This run uses the ASAP7 PDK with modified .lib files. The gates' delay, capacitance and power values were changed, so the results differ from those of the original ASAP7. The other PDK files (.lef, .gds, wire RC) are unchanged.

$ cat src/rtl/div_pkg.sv
// Shared types and constants for the iterative divide/remainder unit.
package div_pkg;

   typedef enum logic [1:0] {
      DIV  = 2'b00,
      DIVU = 2'b01,
      REM  = 2'b10,
      REMU = 2'b11
   } div_op_t;

   typedef enum logic [1:0] {
      IDLE   = 2'b00,
      CALC   = 2'b01,
      FINISH = 2'b10
   } div_state_t;

   localparam int DIV_ITER = 32;
   localparam int DIV_LAT  = 33;

   function automatic logic [31:0] twos_neg(input logic [31:0] v);
      return ~v + 32'd1;
   endfunction

   function automatic logic [31:0] magnitude(input logic [31:0] v, input logic neg);
      return neg ? twos_neg(v) : v;
   endfunction

endpackage

$ cat src/rtl/div_step.sv
// One restoring division iteration: shift {rem, quo} left, trial subtract, set quotient LSB.
module div_step
   import div_pkg::*;
(
   input  logic [31:0] rem,
   input  logic [31:0] quo,
   input  logic [31:0] divisor,
   output logic [31:0] next_rem,
   output logic [31:0] next_quo
);

   logic [32:0] shifted_s;
   logic        fits_s;

   // 33-bit compare keeps a 0x80000000 magnitude divisor representable
   always_comb begin
      shifted_s = {rem, quo[31]};
      fits_s    = (shifted_s >= {1'b0, divisor});
      if (fits_s) begin
         next_rem = shifted_s[31:0] - divisor;
         next_quo = {quo[30:0], 1'b1};
      end else begin
         next_rem = shifted_s[31:0];
         next_quo = {quo[30:0], 1'b0};
      end
   end

endmodule

$ cat src/rtl/div_unit.sv
// Iterative 32-bit DIV/DIVU/REM/REMU unit with Start/Busy/Done handshake.
// Optional macro DIV_FASTPATH_EN: divide-by-zero and signed overflow finish one cycle after acceptance.
module div_unit
   import div_pkg::*;
(
   input  logic        clk,
   input  logic        reset,
   input  logic        Start,
   input  logic [1:0]  Op,
   input  logic [31:0] SrcA,
   input  logic [31:0] SrcB,
   input  logic        Flush,
   output logic        Busy,
   output logic        Done,
   output logic [31:0] Result
);

   localparam logic [4:0] LAST_STEP = 5'(DIV_ITER - 1);

   div_state_t  state_r;
   div_op_t     op_r;
   logic [31:0] rem_r;
   logic [31:0] quo_r;
   logic [31:0] divisor_r;
   logic        neg_a_r;
   logic        neg_b_r;
   logic        dbz_r;
   logic [4:0]  count_r;

   logic        signed_s;
   logic        neg_a_s;
   logic        neg_b_s;
   logic [31:0] a_mag_s;
   logic [31:0] b_mag_s;
   logic [31:0] next_rem_s;
   logic [31:0] next_quo_s;
   logic [31:0] quo_fix_s;
   logic [31:0] rem_fix_s;
   logic [31:0] result_s;

   // operand decode for the accepting cycle
   always_comb begin
      signed_s = ~Op[0];
      neg_a_s  = signed_s & SrcA[31];
      neg_b_s  = signed_s & SrcB[31];
      a_mag_s  = magnitude(SrcA, neg_a_s);
      b_mag_s  = magnitude(SrcB, neg_b_s);
   end

`ifdef DIV_FASTPATH_EN
   logic fast_s;

   // cases whose result is known at acceptance
   always_comb begin
      fast_s = (SrcB == 32'd0) |
               (signed_s & (SrcA == 32'h8000_0000) & (SrcB == 32'hFFFF_FFFF));
   end
`endif

   div_step u_step (
      .rem      (rem_r),
      .quo      (quo_r),
      .divisor  (divisor_r),
      .next_rem (next_rem_s),
      .next_quo (next_quo_s)
   );

   // sign correction, divide-by-zero override and result select
   always_comb begin
      if (dbz_r) begin
         quo_fix_s = 32'hFFFF_FFFF;
      end else if (neg_a_r ^ neg_b_r) begin
         quo_fix_s = twos_neg(quo_r);
      end else begin
         quo_fix_s = quo_r;
      end
      if (neg_a_r) begin
         rem_fix_s = twos_neg(rem_r);
      end else begin
         rem_fix_s = rem_r;
      end
      if (op_r[1]) begin
         result_s = rem_fix_s;
      end else begin
         result_s = quo_fix_s;
      end
   end

   // control FSM with registered Busy/Done/Result and the iteration datapath
   always_ff @(posedge clk) begin
      if (reset) begin
         state_r   <= IDLE;
         op_r      <= DIV;
         rem_r     <= 32'd0;
         quo_r     <= 32'd0;
         divisor_r <= 32'd0;
         neg_a_r   <= 1'b0;
         neg_b_r   <= 1'b0;
         dbz_r     <= 1'b0;
         count_r   <= 5'd0;
         Busy      <= 1'b0;
         Done      <= 1'b0;
         Result    <= 32'd0;
      end else if (Flush) begin
         state_r <= IDLE;
         Busy    <= 1'b0;
         Done    <= 1'b0;
      end else begin
         Done <= 1'b0;
         case (state_r)
            IDLE: begin
               if (Start) begin
                  op_r      <= div_op_t'(Op);
                  neg_a_r   <= neg_a_s;
                  neg_b_r   <= neg_b_s;
                  dbz_r     <= (SrcB == 32'd0);
                  divisor_r <= b_mag_s;
                  rem_r     <= 32'd0;
                  quo_r     <= a_mag_s;
                  count_r   <= 5'd0;
                  Busy      <= 1'b1;
                  state_r   <= CALC;
`ifdef DIV_FASTPATH_EN
                  // preload what the full iteration would have left behind
                  if (fast_s) begin
                     state_r <= FINISH;
                     if (SrcB == 32'd0) begin
                        rem_r <= a_mag_s;
                        quo_r <= 32'hFFFF_FFFF;
                     end else begin
                        rem_r <= 32'd0;
                        quo_r <= 32'h8000_0000;
                     end
                  end
`endif
               end
            end
            CALC: begin
               rem_r   <= next_rem_s;
               quo_r   <= next_quo_s;
               count_r <= count_r + 5'd1;
               if (count_r == LAST_STEP) begin
                  state_r <= FINISH;
               end
            end
            FINISH: begin
               Result  <= result_s;
               Done    <= 1'b1;
               Busy    <= 1'b0;
               state_r <= IDLE;
            end
            default: begin
               state_r <= IDLE;
               Busy    <= 1'b0;
            end
         endcase
      end
   end

endmodule

$ cat config.mk
export PLATFORM = asap7
export DESIGN_NAME = div_unit
export DESIGN_NICKNAME = d
export VERILOG_FILES = /design/src/rtl/div_pkg.sv /design/src/rtl/div_step.sv /design/src/rtl/div_unit.sv
export SDC_FILE = /design/constraint.sdc
export NUM_CORES = 1
export LEC_CHECK = 0
export ABC_AREA = 1
export BUFFER_PORTS_ARGS = -buffer_cell BUFx2_ASAP7_75t_R
export CORE_MARGIN = 0.5
export CORE_UTILIZATION = 56
export CORNER = WC
export DETAILED_ROUTE_END_ITERATION = 12
export GPL_ROUTABILITY_DRIVEN = 0
export PLACE_DENSITY = 0.86
export SLEW_MARGIN = 5
export SYNTH_ARGS = -nofsm -noshare
export SYNTH_HDL_FRONTEND = slang
export SYNTH_SLANG_ARGS = --single-unit
export WC_NLDM_LIB_FILES = /design/modified/asap7sc7p5t_AO_RVT_SS_nldm_211120.lib /design/modified/asap7sc7p5t_INVBUF_RVT_SS_nldm_220122.lib /design/modified/asap7sc7p5t_OA_RVT_SS_nldm_211120.lib /design/modified/asap7sc7p5t_SIMPLE_RVT_SS_nldm_211120.lib /design/modified/asap7sc7p5t_SEQ_RVT_SS_nldm_220123.lib
$ cat constraint.sdc
# times in ps, capacitances in fF
create_clock -name clk -period 530 [get_ports clk]
set_input_delay 26.5 -clock clk [delete_from_list [all_inputs] [get_ports clk]]
set_output_delay 26.5 -clock clk [all_outputs]
set_load 10 [all_outputs]
$ cat asap7_excerpts/config.mk
# Excerpt of asap7/config.mk
# The design's config.mk overrides what is set with ?=.
export DONT_USE_CELLS          = *x1p*_ASAP7* *xp*_ASAP7*
export DONT_USE_CELLS          += SDF* ICG*
export MIN_ROUTING_LAYER       ?= M2
export MIN_CLK_ROUTING_LAYER   ?= M4
export MAX_ROUTING_LAYER       ?= M7
$ cat asap7_excerpts/tech.lef
# Excerpt of asap7/lef/asap7_tech_1x_201209.lef
LAYER M1
  TYPE ROUTING ;
  DIRECTION VERTICAL ;
  PITCH 0.036 ;
  WIDTH 0.018 ;
END M1
LAYER M2
  TYPE ROUTING ;
  DIRECTION HORIZONTAL ;
  WIDTH 0.018 ;
  PITCH 0.045 0.036 ;
END M2
LAYER M3
  TYPE ROUTING ;
  DIRECTION VERTICAL ;
  PITCH 0.036 ;
  WIDTH 0.018 ;
END M3
LAYER M4
  TYPE ROUTING ;
  DIRECTION HORIZONTAL ;
  PITCH 0.048 ;
  WIDTH 0.024 ;
END M4
LAYER M5
  TYPE ROUTING ;
  DIRECTION VERTICAL ;
  PITCH 0.048 ;
  WIDTH 0.024 ;
END M5
LAYER M6
  TYPE ROUTING ;
  DIRECTION HORIZONTAL ;
  PITCH 0.064 ;
  WIDTH 0.032 ;
END M6
LAYER M7
  TYPE ROUTING ;
  DIRECTION VERTICAL ;
  PITCH 0.064 ;
  WIDTH 0.032 ;
  TYPE ROUTING ;
  DIRECTION VERTICAL ;
END M7
# Excerpt of asap7/lef/asap7sc7p5t_28_R_1x_220121a.lef
SITE asap7sc7p5t
  CLASS CORE ;
  SIZE 0.054 BY 0.270 ;
END asap7sc7p5t
$ cat asap7_excerpts/setRC.tcl
# Excerpt of asap7/setRC.tcl
# kohm/um and fF/um, for estimates until the routed wires are extracted.
set_layer_rc -layer M2 -resistance 4.62311E-02 -capacitance 1.84542E-01
set_layer_rc -layer M3 -resistance 3.63251E-02 -capacitance 1.53955E-01
set_layer_rc -layer M4 -resistance 2.03083E-02 -capacitance 1.89434E-01
set_layer_rc -layer M5 -resistance 1.93005E-02 -capacitance 1.71593E-01
set_layer_rc -layer M6 -resistance 1.18619E-02 -capacitance 1.76146E-01
set_layer_rc -layer M7 -resistance 1.25311E-02 -capacitance 1.47030E-01
set_wire_rc -signal -resistance 3.23151E-02 -capacitance 1.73323E-01
set_wire_rc -clock -resistance 5.13971E-02 -capacitance 1.44549E-01
$ cat asap7_excerpts/modified/cells.lib
/* modified .lib (not the original values) */
/* Excerpt of the modified library that the flow read. Cells: for some kinds of gate, the type with
   the most total area after synthesis (run 1). It also covers part of the worst setup path after
   layout (run 1). Some of that path's arcs have their delay table, with only the index points near
   the path's slews and loads. Of an arc's conditions, only those that set its delay on the path are
   kept. Further tables are examples, with their first few index points only. Units and nominal
   conditions, the same in each file, are given once. Other cells, attributes and tables are
   omitted. */
/* /design/modified/asap7sc7p5t_AO_RVT_SS_nldm_211120.lib (modified) */
library (asap7sc7p5t_AO_RVT_SS_nldm_211120) {
  delay_model : table_lookup;
  capacitive_load_unit (1,ff);
  leakage_power_unit : "1pW";
  time_unit : "1ps";
  voltage_unit : "1V";
  nom_voltage : 0.63;
  lu_table_template (delay_template_7x7_x1) {
    variable_1 : input_net_transition;
    variable_2 : total_output_net_capacitance;
  }
  cell (AOI21x1_ASAP7_75t_R) {
    area : 0.11664;
    leakage_power () {
      value : 2025.82;
    }
    pin (Y) {
      direction : output;
      function : "(!A1 * !B) + (!A2 * !B)";
      timing () {
        related_pin : "A2";
        timing_sense : negative_unate;
        timing_type : combinational;
        cell_rise (delay_template_7x7_x1) {
          index_1 ("10, 20, 40");
          index_2 ("0.36, 0.72, 1.44");
          values ( \
            "14.1857, 16.5793, 21.2948", \
            "16.7525, 19.1985, 23.9128", \
            "20.3605, 23.2989, 28.7611" \
          );
        }
      }
    }
    pin (A1) {
      direction : input;
      capacitance : 1.35887;
    }
    pin (A2) {
      direction : input;
      capacitance : 1.16866;
    }
    pin (B) {
      direction : input;
      capacitance : 1.40758;
    }
  }
}
/* /design/modified/asap7sc7p5t_INVBUF_RVT_SS_nldm_220122.lib (modified) */
library (asap7sc7p5t_INVBUF_RVT_SS_nldm_211120) {
  lu_table_template (delay_template_7x7_x1) {
    variable_1 : input_net_transition;
    variable_2 : total_output_net_capacitance;
  }
  cell (BUFx12f_ASAP7_75t_R) {
    area : 0.26244;
    pin (Y) {
      direction : output;
      function : "A";
      timing () {
        related_pin : "A";
        timing_sense : positive_unate;
        timing_type : combinational;
        cell_rise (delay_template_7x7_x1) {
          index_1 ("20, 40");
          index_2 ("11.52, 23.04");
          values ( \
            "30.0678, 36.9585", \
            "36.5303, 43.3776" \
          );
        }
      }
    }
    pin (A) {
      direction : input;
      capacitance : 2.067;
    }
  }
  cell (BUFx2_ASAP7_75t_R) {
    area : 0.0729;
    leakage_power () {
      value : 1999.05;
    }
    pin (Y) {
      direction : output;
      function : "A";
    }
    pin (A) {
      direction : input;
      capacitance : 0.481175;
    }
  }
  cell (INVx1_ASAP7_75t_R) {
    area : 0.04374;
    leakage_power () {
      value : 388.937;
    }
    pin (Y) {
      direction : output;
      function : "!A";
      timing () {
        related_pin : "A";
        timing_sense : negative_unate;
        timing_type : combinational;
        cell_fall (delay_template_7x7_x1) {
          index_1 ("20, 40, 80");
          index_2 ("0.72, 1.44");
          values ( \
            "14.5202, 18.8169", \
            "19.5796, 25.6515", \
            "26.4048, 35.1578" \
          );
        }
      }
    }
    pin (A) {
      direction : input;
      capacitance : 0.677156;
    }
  }
}
/* /design/modified/asap7sc7p5t_OA_RVT_SS_nldm_211120.lib (modified) */
library (asap7sc7p5t_OA_RVT_SS_nldm_211120) {
  lu_table_template (delay_template_7x7_x1) {
    variable_1 : input_net_transition;
    variable_2 : total_output_net_capacitance;
  }
  cell (OA21x2_ASAP7_75t_R) {
    area : 0.10206;
    leakage_power () {
      value : 1397.58;
    }
    pin (Y) {
      direction : output;
      function : "(A1 * B) + (A2 * B)";
      timing () {
        related_pin : "A1";
        timing_sense : positive_unate;
        timing_type : combinational;
        cell_rise (delay_template_7x7_x1) {
          index_1 ("5, 10, 20");
          index_2 ("1.44, 2.88");
          values ( \
            "36.8407, 43.9194", \
            "38.7086, 45.7971", \
            "42.9205, 49.9751" \
          );
        }
      }
    }
    pin (A1) {
      direction : input;
      capacitance : 0.543785;
    }
    pin (A2) {
      direction : input;
      capacitance : 0.575499;
    }
    pin (B) {
      direction : input;
      capacitance : 0.563504;
    }
  }
}
/* /design/modified/asap7sc7p5t_SIMPLE_RVT_SS_nldm_211120.lib (modified) */
library (asap7sc7p5t_SIMPLE_RVT_SS_nldm_211120) {
  lu_table_template (delay_template_7x7_x1) {
    variable_1 : input_net_transition;
    variable_2 : total_output_net_capacitance;
  }
  power_lut_template (power_template_7x7_x1) {
    variable_1 : input_transition_time;
    variable_2 : total_output_net_capacitance;
  }
  cell (AND3x1_ASAP7_75t_R) {
    area : 0.08748;
    leakage_power () {
      value : 919.758;
    }
    pin (Y) {
      direction : output;
      function : "(A * B * C)";
      timing () {
        related_pin : "A";
        timing_sense : positive_unate;
        timing_type : combinational;
        cell_rise (delay_template_7x7_x1) {
          index_1 ("5, 10");
          index_2 ("0.72, 1.44");
          values ( \
            "45.9555, 54.3154", \
            "47.6901, 56.0008" \
          );
        }
      }
    }
    pin (A) {
      direction : input;
      capacitance : 0.669375;
    }
    pin (B) {
      direction : input;
      capacitance : 0.623582;
    }
    pin (C) {
      direction : input;
      capacitance : 0.622618;
    }
  }
  cell (MAJx2_ASAP7_75t_R) {
    area : 0.13122;
    leakage_power () {
      value : 2287.05;
    }
    pin (Y) {
      direction : output;
      function : "(A * B) + (A * C) + (B * C)";
      timing () {
        related_pin : "A";
        timing_sense : positive_unate;
        timing_type : combinational;
        cell_rise (delay_template_7x7_x1) {
          index_1 ("5, 10, 20");
          index_2 ("1.44, 2.88");
          values ( \
            "35.5152, 42.1114", \
            "37.2236, 43.8015", \
            "40.8044, 47.3678" \
          );
        }
      }
    }
    pin (A) {
      direction : input;
      capacitance : 0.605909;
    }
    pin (B) {
      direction : input;
      capacitance : 1.14039;
    }
    pin (C) {
      direction : input;
      capacitance : 0.962057;
    }
  }
  cell (NAND2x1_ASAP7_75t_R) {
    area : 0.08748;
    leakage_power () {
      value : 999.502;
    }
    pin (Y) {
      direction : output;
      function : "(!A) + (!B)";
    }
    pin (A) {
      direction : input;
      capacitance : 0.989642;
    }
    pin (B) {
      direction : input;
      capacitance : 0.989155;
    }
  }
  cell (NAND2x2_ASAP7_75t_R) {
    area : 0.1458;
    pin (Y) {
      direction : output;
      function : "(!A) + (!B)";
      timing () {
        related_pin : "B";
        timing_sense : negative_unate;
        timing_type : combinational;
        cell_rise (delay_template_7x7_x1) {
          index_1 ("20, 40");
          index_2 ("2.88, 5.76, 11.52");
          values ( \
            "35.7686, 51.0322, 80.7504", \
            "47.0282, 62.7808, 92.3311" \
          );
        }
      }
    }
    pin (A) {
      direction : input;
      capacitance : 1.91661;
    }
    pin (B) {
      direction : input;
      capacitance : 2.04472;
    }
  }
  cell (NOR2x1_ASAP7_75t_R) {
    area : 0.08748;
    leakage_power () {
      value : 1230.8;
    }
    pin (Y) {
      direction : output;
      function : "(!A * !B)";
      internal_power () {
        related_pin : "B";
        rise_power (power_template_7x7_x1) {
          index_1 ("5, 10");
          index_2 ("0.72, 1.44, 2.88");
          values ( \
            "0.164738, 0.167135, 0.168452", \
            "0.160321, 0.163197, 0.165603" \
          );
        }
      }
    }
    pin (A) {
      direction : input;
      capacitance : 0.874391;
    }
    pin (B) {
      direction : input;
      capacitance : 0.888758;
    }
  }
  cell (NOR2x2_ASAP7_75t_R) {
    area : 0.1458;
    pin (Y) {
      direction : output;
      function : "(!A * !B)";
      timing () {
        related_pin : "A";
        timing_sense : negative_unate;
        timing_type : combinational;
        cell_rise (delay_template_7x7_x1) {
          index_1 ("20, 40, 80");
          index_2 ("1.44, 2.88, 5.76");
          values ( \
            "16.0086, 20.176, 28.3565", \
            "19.2984, 24.2214, 32.9128", \
            "23.2828, 29.5436, 40.0939" \
          );
        }
      }
    }
    pin (A) {
      direction : input;
      capacitance : 1.68342;
    }
    pin (B) {
      direction : input;
      capacitance : 1.79231;
    }
  }
  cell (OR3x1_ASAP7_75t_R) {
    area : 0.08748;
    leakage_power () {
      value : 841.218;
    }
    pin (Y) {
      direction : output;
      function : "(A) + (B) + (C)";
      timing () {
        related_pin : "A";
        timing_sense : positive_unate;
        timing_type : combinational;
        cell_rise (delay_template_7x7_x1) {
          index_1 ("5, 10");
          index_2 ("0.72, 1.44");
          values ( \
            "25.6036, 32.0898", \
            "27.9247, 34.4429" \
          );
        }
      }
    }
    pin (A) {
      direction : input;
      capacitance : 0.669998;
    }
    pin (B) {
      direction : input;
      capacitance : 0.623302;
    }
    pin (C) {
      direction : input;
      capacitance : 0.623937;
    }
  }
  cell (XOR2x2_ASAP7_75t_R) {
    area : 0.16038;
    leakage_power () {
      value : 3357.36;
    }
    pin (Y) {
      direction : output;
      function : "(A * !B) + (!A * B)";
      timing () {
        related_pin : "A";
        timing_sense : negative_unate;
        timing_type : combinational;
        when : "B";
        cell_rise (delay_template_7x7_x1) {
          index_1 ("40, 80");
          index_2 ("2.88, 5.76");
          values ( \
            "58.1725, 67.4729", \
            "66.216, 75.5539" \
          );
        }
      }
      internal_power () {
        related_pin : "B";
        when : "!A";
        rise_power (power_template_7x7_x1) {
          index_1 ("5, 10");
          index_2 ("1.44, 2.88, 5.76");
          values ( \
            "0.0970529, 0.100021, 0.103358", \
            "0.0964571, 0.099306, 0.10267" \
          );
        }
      }
    }
    pin (A) {
      direction : input;
      capacitance : 1.00823;
    }
    pin (B) {
      direction : input;
      capacitance : 1.07238;
    }
  }
}
/* /design/modified/asap7sc7p5t_SEQ_RVT_SS_nldm_220123.lib (modified) */
library (asap7sc7p5t_SEQ_RVT_SS_nldm_220123) {
  lu_table_template (delay_template_7x7) {
    variable_1 : input_net_transition;
    variable_2 : total_output_net_capacitance;
  }
  power_lut_template (passive_power_template_7x1) {
    variable_1 : input_transition_time;
  }
  cell (DFFHQNx1_ASAP7_75t_R) {
    area : 0.2916;
    leakage_power () {
      value : 1888.94;
    }
    pin (QN) {
      direction : output;
      function : "IQN";
      timing () {
        related_pin : "CLK";
        timing_sense : non_unate;
        timing_type : rising_edge;
        cell_fall (delay_template_7x7) {
          index_1 ("20, 40");
          index_2 ("2.88, 5.76, 11.52");
          values ( \
            "91.93, 110.22, 140.114", \
            "98.4874, 116.781, 146.728" \
          );
        }
      }
    }
    pin (CLK) {
      direction : input;
      capacitance : 0.527033;
      internal_power () {
        when : "(!D * !QN)";
        fall_power (passive_power_template_7x1) {
          index_1 ("5, 10, 20");
          values ( \
            "0.266268, 0.265027, 0.26261" \
          );
        }
      }
    }
    pin (D) {
      direction : input;
      capacitance : 0.619177;
    }
    ff (IQN,IQNN) {
      clocked_on : "CLK";
      next_state : "!D";
    }
  }
}
Results with the modified .lib:
======== Yosys cells after proc, flatten, opt, wreduce, memory -nomap -nowiden ========
Cells that the tools add are included.
cells by class
  bitwise gates (word level) .............. 10
  add/sub/neg operators ................... 6
  equality and inequality tests ........... 5
  mux-type cells .......................... 20
  $lt $le $gt $ge ......................... 1
  reductions and logical operators ........ 9
operator list
  kind                                                              count
  32-bit two-way mux                                                9
  32-bit by 1-bit adder with 32-bit output (second input constant)  4
  32-bit inverter                                                   4
  32-bit one-hot mux with 2 select lines                            2
  33-bit by 32-bit >= comparator with 1-bit output                  1
  32-bit logical NOT                                                1
  32-bit subtractor                                                 1
  5-bit one-hot mux with 2 select lines                             1
  2-bit AND reduction                                               3
  3-bit AND reduction                                               2
  5-bit by 1-bit adder with 5-bit output (second input constant)    1
  5-bit == test (second input constant)                             1
  5-bit two-way mux                                                 1
  2-bit two-way mux                                                 2
  2-bit != test (second input constant)                             2
  2-bit one-hot mux with 2 select lines                             1
  1-bit two-way mux                                                 3
  1-bit inverter                                                    3
  1-bit bitwise AND                                                 2
  2-bit by 1-bit == test with 1-bit output (second input constant)  1
  2-bit == test (second input constant)                             1
  2-bit logical NOT                                                 1
  1-bit one-hot mux with 2 select lines                             1
  2-bit nonzero test                                                1
  2 further kinds                                                   2
word-level totals
  input bits .............................. 70
  output and inout bits ................... 34
  register bits ........................... 142
  logic and storage cells ................. 63

======== Depth between registers and ports, before layout ========
Gate-level depths: netlist (run 1).
  depth after elaboration ................. 5
  mapped depth ............................ 20
  mapped depth without buffers ............ 18

======== Modules after synthesis ========
Synthesis (run 1) repeated with hierarchy kept, for this count alone.
second synthesis, totals
  cell total of the unflattened synthesis .. 2,135
  area total of the unflattened synthesis .. 230.524 um^2
by module, submodules not included
  module    area an instance (um^2)  times used  cells each  sequential area each (um^2)
  div_unit  169.128                  1           1,498       41.116
  div_step  61.396                   1           637         0.000

======== Worst setup path before layout (run 1) ========
Ideal clock, no wire load.
  kind .................................... register to register
  from .................................... reg quo_r[31]
  to ...................................... reg rem_r[27]
  setup slack ............................. -59.0 ps
  setup time .............................. 28.5 ps
  arrival ................................. 560.6 ps
  clock period less this slack ............ 589.0 ps
  path buffers ............................ 2
  data required time ...................... 501.5 ps
  cell stages (with the launch flop) ...... 20
  cells stage by stage .................... DFFHQNx1 > INVx3 > NOR2x2 > INVx3 > NOR2x1 > NOR2x1 > NOR2x1 > NOR2x1 > NOR2x1 > NOR2x1 > NOR2x1 > NOR2x1 > NOR2x2 > NOR2x2 > NOR2x2 > BUFx12f > BUFx12f > AOI21x1 > AOI21x1 > NOR2x2
on the way
  cells in the longest elaborated chain, start to end .. 3
  elaborated cells between the ends (all ways) .. 4
  those cells by class .................... 1 x add/sub; 1 x order compare; 2 x mux
ends and longest elaborated chain
  what                                                                                          line                            text
  start, declared                                                                               div_unit.sv:23                  logic [31:0] quo_r;
  start signal, assigned                                                                        div_unit.sv:119                 quo_r <= a_mag_s;
  start signal, assigned                                                                        div_unit.sv:140                 quo_r <= next_quo_s;
  32-bit subtractor / 33-bit by 32-bit >= comparator with 1-bit output (equally long branches)  div_step.sv:20, div_step.sv:18
  32-bit two-way mux (*)                                                                        div_step.sv:19                  if (fits_s) begin
  32-bit one-hot mux with 2 select lines (*)                                                    div_unit.sv:110                 case (state_r)
  end signal, assigned                                                                          div_unit.sv:139                 rem_r <= next_rem_s;
  end, declared                                                                                 div_unit.sv:22                  logic [31:0] rem_r;
Mark *: on every way between the ends. The rest lies on a longest branch, timed or not.
A chain may end at the register's enable or synchronous reset.

======== Final worst setup path (run 1) ========
  from .................................... reg rem_r[8]
  to ...................................... reg rem_r[3]
on the way
  cells in the longest elaborated chain, start to end .. 3
ends and longest elaborated chain
  what                                              line             text
  33-bit by 32-bit >= comparator with 1-bit output  div_step.sv:18   fits_s = (shifted_s >= {1'b0, divisor});
  32-bit two-way mux                                div_step.sv:19
  32-bit one-hot mux with 2 select lines            div_unit.sv:110
No other way between the ends.

======== Use of the excerpt's cells after synthesis (run 1) ========
instances and area
  cell              count  total area (um^2)
  DFFHQNx1          141    41.116
  NOR2x1            370    32.368
  XOR2x2            125    20.048
  AOI21x1           159    18.546
  INVx1             317    13.866
  OA21x2            124    12.655
  NAND2x1           66     5.774
  BUFx2             71     5.176
  NOR2x2            25     3.645
  AND3x1            32     2.799
  MAJx2             20     2.624
  NAND2x2           7      1.021
  OR3x1             11     0.962
  BUFx12f           3      0.787
  other types (25)  427    49.310
  total             1,898  210.696

======== Cell delays on the worst setup path of the routed design (run 1) ========
With extracted wires. A load is pins plus wire; the timer also models wire resistance, so a delay can differ from the table's value at that load.
launch
  kind .................................... register to register
  launch clock arrival .................... 126.0 ps
arc by arc
  cell      pins     edges       wire delay to the input (ps)  slew at the input (ps)  fanout  load capacitance (fF)  arc delay (ps)  output arrival (ps)
  DFFHQNx1  CLK->QN  rise->fall  0.0                           25.9                    2       3.37                   96.6            222.6
  XOR2x2    A->Y     fall->rise  0.9                           58.5                    3       3.66                   64.2            287.6
  NOR2x1    B->Y     rise->fall  0.8                           32.7                    2       3.00                   27.7            316.1
  NAND2x2   A->Y     fall->rise  0.5                           35.9                    2       3.71                   53.3            370.0
  NOR2x2    B->Y     rise->fall  0.9                           64.1                    2       3.50                   29.6            400.4
  NAND2x2   B->Y     fall->rise  0.4                           31.3                    1       3.21                   43.6            444.5
  NOR2x1    B->Y     rise->fall  1.1                           56.5                    1       1.83                   28.3            473.8
  NOR2x2    A->Y     fall->rise  0.2                           28.9                    2       2.45                   20.6            494.6
  NOR2x2    A->Y     rise->fall  0.2                           28.4                    2       2.62                   20.4            515.2
  NOR2x2    A->Y     fall->rise  0.3                           25.7                    4       5.42                   28.4            543.9
  BUFx6f    A->Y     rise->rise  0.5                           45.9                    3       6.14                   37.2            581.6
  BUFx12f   A->Y     rise->rise  1.5                           22.6                    6       11.85                  29.9            613.1
  NOR2x1    B->Y     rise->fall  3.5                           24.6                    1       1.79                   19.7            636.2
  NOR3x1    A->Y     fall->rise  0.3                           23.2                    1       1.03                   17.8            654.4
  INVx1     A->Y     rise->fall  0.1                           27.3                    1       1.34                   20.5            675.0
  AOI21x1   A2->Y    fall->rise  0.2                           22.0                    1       0.77                   19.9            695.1
end of the path
  arrival ................................. 695.2 ps
  data required time ...................... 625.9 ps
  setup slack ............................. -69.3 ps

Results with the modified .lib:
==> results of run 1 <==
==> power groups by stage <==
stage / combinational, W / clock [W] / sequential, W
after global placement: 0.000282 / 0 / 0.000168
after detailed placement: 0.000287 / 0 / 0.000169
after floorplan: 0.000223 / 0 / 0.000169
final: 0.000327 / 0.000213 / 0.000164
after global routing: 0.000336 / 0.000219 / 0.000165
after CTS: 0.000304 / 0.000211 / 0.000164
==> registers in the layout, indices dropped and copies added, names as in the netlist <==
signal     flops
Result        32
divisor_r     32
quo_r         32
rem_r         32
count_r        5
state_r        2
Busy           1
Done           1
dbz_r          1
neg_a_r        1
neg_b_r        1
op_r           1
==> cells in the mapped netlist (4+ instances only) <==
library cell  number
XNOR2x2           16
AND4x1             8
INVx1            317
BUFx6f             9
NAND2x2            7
BUFx3             16
NOR2x1           370
AOI21x1          159
INVx2             13
OR4x1              6
NAND2x1           66
OR2x2              4
AO21x1           159
BUFx5              4
MAJx2             20
OA21x2           124
XOR2x2           125
AND3x1            32
AND2x2            27
OR3x1             11
OAI21x1           36
OA211x2            7
DFFHQNx1         141
NOR3x1            94
BUFx2             71
NOR2x2            25
AO22x1             5
==> path summary, 6_finish.rpt <==
check                           slack [ps]                       to                    start  cells after the start
worst max-delay path                   -69    rem_r[3]$_SDFFE_PP0P_    rem_r[8]$_SDFFE_PP0P_                     15
worst max register to register         -69    rem_r[3]$_SDFFE_PP0P_    rem_r[8]$_SDFFE_PP0P_                     15
worst min-delay path                     4   quo_r[30]$_SDFFE_PP0P_                 SrcA[30]                      5
worst min register to register          93  count_r[1]$_SDFFE_PP0P_  count_r[1]$_SDFFE_PP0P_                      1
==> per-stage QoR <==
stage                     TNS [ps]  cell area [sq um]  cells
after floorplan              -1453              210.8   1898
after global placement      -780.6              239.2   2320
after detailed placement     -1264              239.2   2320
after CTS                   -756.8              258.3   2473
after global routing         -2768              263.9   2521
final                        -2462              263.9   2521
==> kinds of logic (layout without fill, tap and decap cells) <==
kind of cell,after synthesis,in the layout,synth area share [%]
compound gates,500,500,24.97
xor+xnor,141,141,10.73
fa+ha+maj,21,21,1.342
buf+inv,437,918,11.46
flops,141,141,19.51
simple gates,658,658,31.98
==> metal layers <==
| layer | part of all wire (%) | global-route usage (%) |
|---|---|---|
| M2 | 29 | 33.90 |
| M3 | 54 | 37.28 |
| M7 | 0.35 | 0.2315 |
| M4 | 11 | 2.934 |
| M6 | 0.18 | 0.04644 |
| M5 | 5.3 | 5.574 |
==> what timing repair did <==
item | in CTS | in global routing
gates resized for setup | 71 | 36
pin swaps | 63 | 61
hold endpoints to repair | 58 | 8
setup endpoints to repair | 52 | 52
cloned | 3 | 0
setup buffers | 40 | 41
hold buffers | 79 | 8
==> tightest hold or removal path: cells and delay by family <==
kind / cells / cell delay [ps]
XOR/XNOR: 1 / 38
AO/OA/AOI/OAI: 2 / 39
buffers and inverters: 2 / 46
==> area by class of cell <==
class                   count  area, sq um  share of cell area (%)
repair buffers            554        49.27                   18.67
flip-flops and latches    141        41.14                   15.59
well taps                 142        4.141                   1.569
multi-input cells        1320        147.9                   56.04
clock buffers              23        5.088                   1.928
clock inverters             9       0.8602                  0.3260
inverters                 332        15.50                   5.874
==> impl_metrics.ini, run 1 <==
[status]
status = finished with violations
violations = setup timing

[hold_path]
hold_class = input port to register

[floorplanning]
initial_core_util_pct = 56.85
ios = 104
core_sq_um = 370.6
die_y_um = 20.40
row_count = 71
die-area_sq_um = 416.0
dieWidth_um = 20.40

[setup_path]
worstPathArrival_ps = 695
cp_top_family = simple AND/OR/NAND/NOR gates
crit_path_top_delay_cell = DFFHQNx1
crit_path_cell_trace = XOR2x2 > NOR2x1 > NAND2x2 > NOR2x2 > NAND2x2 > NOR2x1 > NOR2x2 > NOR2x2 > NOR2x2 > BUFx6f > BUFx12f > NOR2x1 > NOR3x1 > INVx1 > AOI21x1
cp_num_buf_inv = 3
cp_max_fo = 6
end_kind = register
crit_top_cell = NOR2x2
path_class = register to register
max_stage_delay_ps = 97
cp.required_ps = 626
crit_path_start_kind = register

[sta]
setup_viol = 52
fin_hold_ws_ps = 3.914
hold_violations = 0
min_period_ps = 599.3
max-slew-margin-rel_pct = 26.70
rsz0062_at_grt = true
fin_skew_ps = 9.510
final_max_slew_viol_count = 0
fin_ws_ps = -69.28
finalCritPeriodShare_pct = 113.1
worst_pin_slew_ps = 234.5
fmax_ghz = 1.669

[detailed_routing]
wl_m3_um = 3337
wl_m4_um = 714
drc = 0
ant_nets = 0
drtPass1Iterations = 4
routed_wl_um = 6233
drtIter0Drc = 297
vias = 19090
vias_per_cell = 7.574
wl_per_cell_um = 2.472
wl_m2_um = 1813

[place]
dp.final_hpwl_um = 4016
numPortBuffers = 103
dp_slack_ps = -45.66

[clock_network]
cts_inserted_buffers = 17
cts_sinks = 141
cts_max_level = 4
clockBufferDepth = 2
insertion_delay_ps = 128
cts_tree = built
clkTransAtPathRegs_ps = 26
cts-root-buf = BUFx4

[logic_synthesis]
yosysTopAreaCell = DFFHQNx1
yosysSeqAreaShare_pct = 19.51
yosys_register_bits = 141
synth.distinct_cells = 39
syn-num-nets = 1969
ys.flop_type = DFFHQNx1
synth_top_area_share_pct = 19.51
synth_warnings = 1
synthCells = 1898
async_flop_share_pct = 0
ys_top_cells_by_area = DFFHQNx1 (20%), NOR2x1 (15%), XOR2x2 (9.5%)
syn-mean-instance-area_sq_um = 0.1110
syn_area_sq_um = 210.7

[power_and_ir_drop]
switching_power_w = 0.0003403
p_int_w = 0.0003606
ir_drop_v = 0.001705
finalPower_w = 0.0007044
seqPwrFrac_pct = 23.3
power.share.clock_pct = 30.3
p_per_area_nw_per_um2 = 2670
swShare_pct = 48.31
p_leak_nw = 3484
pwr-share-comb_pct = 46.4

[cells_and_area]
layout_commonest_cell = NOR2x1
drive_above_1_share_pct = 44.01
most-common-layout-cells = NOR2x1 (339), BUFx3 (321), INVx1 (273), BUFx2 (189)
area_growth_pct = 25.23
finish.utilization_pct = 71.20
n_fill_cell = 1329
n_antenna_cell = 0
layout.nets = 2437

[grt]
grt_pass1_wl_um = 8715
grt_start_max_net_pins = 68
track_usage_pct = 16.58
grt_pass1_vias = 17200
grt-ovfl-total = 0

[job]
drv_cap = 0
Note: power is estimated with default switching activity, not from simulation.
==> run 2, diff against run 1 <==
CORE_UTILIZATION = 60   (was 56)
PLACE_DENSITY = 0.88   (was 0.86)
clock period = 780 ps   (was 530 ps; I/O delays follow)
Results with the modified .lib:
==> run 2 against run 1 <==
  * The run now ends clean
  * Wire length shrank 27%
  * Die area shrank 6.3%
  * Sequential share of layout area grew 2.7 points
  * Critical endpoint is now rem_r[24]$_SDFFE_PP0P_
  * Sequential power shrank 30%
  * Highest routed layer is now M5
  * Via count shrank 18%
  * First-iteration DRC count shrank 9.1%
  * Critical path type unchanged
  * Cell count shrank 15%
==> impl_metrics.ini, run 2 (same netlist as run 1, synthesis figures left out) <==
[status]
status = finished clean

[clock_network]
insertion_delay_ps = 126
clkTransAtPathRegs_ps = 27
cts_tree = built
cts_max_level = 4
cts_setup_buffers = 0
cts_sinks = 141
cts-root-buf = BUFx4
cts_inserted_buffers = 17
clockBufferDepth = 2

[place]
dp_slack_ps = 107.3
dp.final_hpwl_um = 3523
numPortBuffers = 103

[sta]
fin_tns_setup_ps = 0
fin_skew_ps = 9.537
rsz0062_at_grt = false
final_max_slew_viol_count = 0
setup_viol = 0
max-slew-margin-rel_pct = 27.94
finalCritPeriodShare_pct = 88.69
hold_violations = 0
min_period_ps = 691.8
fin_ws_ps = 88.24
fmax_ghz = 1.446
worst_pin_slew_ps = 230.6

[grt]
grt-ovfl-total = 0
grt_start_max_net_pins = 63
track_usage_pct = 14.27
grt_pass1_vias = 14740
grt_pass1_wl_um = 7139

[cells_and_area]
area_growth_pct = 6.601
drive_above_1_share_pct = 29.87
n_antenna_cell = 0
layout_commonest_cell = NOR2x1
layout.nets = 2061
most-common-layout-cells = NOR2x1 (370), INVx1 (306), AO21x1 (159), AOI21x1 (159), BUFx2 (153)

[detailed_routing]
wl_m2_um = 1560
drc = 0
ant_nets = 0
routed_wl_um = 4528
wl_m4_um = 438
drtIter0Drc = 270
wl_m3_um = 2423
wl_per_cell_um = 2.116
drtPass1Iterations = 4
vias_per_cell = 7.273
vias = 15570
top_layer = M5

[setup_path]
worstPathArrival_ps = 791
cp_max_fo = 21
cp.required_ps = 879
crit_path_start_kind = register
path_class = register to register
end_kind = register

[floorplanning]
dieWidth_um = 19.74
ios = 104
core_sq_um = 348.1
die_y_um = 19.74
row_count = 69
initial_core_util_pct = 60.53
die-area_sq_um = 389.6

[power_and_ir_drop]
seqPwrFrac_pct = 26.7
pwr-share-comb_pct = 41.6
p_per_area_nw_per_um2 = 1901
p_int_w = 0.0002178
power.share.clock_pct = 31.7
p_leak_nw = 2443
ir_drop_v = 0.001077
finalPower_w = 0.0004270
swShare_pct = 48.42
switching_power_w = 0.0002067

[hold_path]
hold_class = input port to register

[job]
drv_cap = 0
## run 2: layout make-up
class	instances	area [sq um]
flip-flops and latches	141	41.14
repair buffers	178	13.60
clock inverters	11	0.9914
well taps	138	4.024
inverters	332	15.02
clock buffers	20	4.389
multi-input cells	1320	145.4
fillers	1626	123.5
## run 2: worst paths after layout
check        cells past startpoint                          to                       from  slack [ps]
max                             18      rem_r[24]$_SDFFE_PP0P_  divisor_r[1]$_SDFFE_PP0P_          88
min reg2reg                      1     count_r[1]$_SDFFE_PP0P_    count_r[1]$_SDFFE_PP0P_          91
min                              5  divisor_r[29]$_SDFFE_PP0P_                   SrcB[22]           2
max reg2reg                     18      rem_r[24]$_SDFFE_PP0P_  divisor_r[1]$_SDFFE_PP0P_          88
## run 2: routing by layer
layer | GRT usage [%] | vias up
M1 | - | 6168
M2 | 31.51 | 8332
M3 | 31.74 | 937
M4 | 2.682 | 128
M5 | 2.682 | 0
M6 | 0 | 0
M7 | 0 | -
## run 2: critical path: stages (launching register included)
cell,delay [ps]
DFFHQNx1,109
INVx1,50
AOI22x1,23
INVx1,29
NOR2x1,18
NOR2x1,27
NOR2x1,21
NOR2x1,31
NOR2x1,24
NOR2x1,29
NOR2x1,26
NOR2x2,21
NOR2x2,18
NOR2x2,61
BUFx6f,79
NOR2x1,29
INVx1,26
AOI21x1,21
NOR2x1,16
## run 2: power by group through the flow
stage          clock network [W]  logic [W]  registers, W
2_1_floorplan                  0   0.000152      0.000115
3_3_place_gp                   0   0.000170      0.000117
3_5_place_dp                   0   0.000173      0.000117
4_1_cts                 0.000134   0.000176      0.000114
5_1_grt                 0.000140   0.000185      0.000114
6_report                0.000135   0.000177      0.000114
## run 2: what timing repair did
item	4_1_cts	5_1_grt
resized for setup	0	0
hold endpoints to repair	47	2
hold buffers	49	2
## run 2: metrics by stage
stage / instances / hold slack (ps) / utilization (%) / instance area [sq um]
after CTS: 2138 / 0.1894 / 64.48 / 224.5
after detailed placement: 2058 / 88.36 / 61.91 / 215.5
final: 2140 / 2.340 / 64.53 / 224.6
after global routing: 2140 / 0.8214 / 64.53 / 224.6
after floorplan: 1898 / 64.43 / - / 210.7
after global placement: 2058 / 88.13 / 61.91 / 215.5
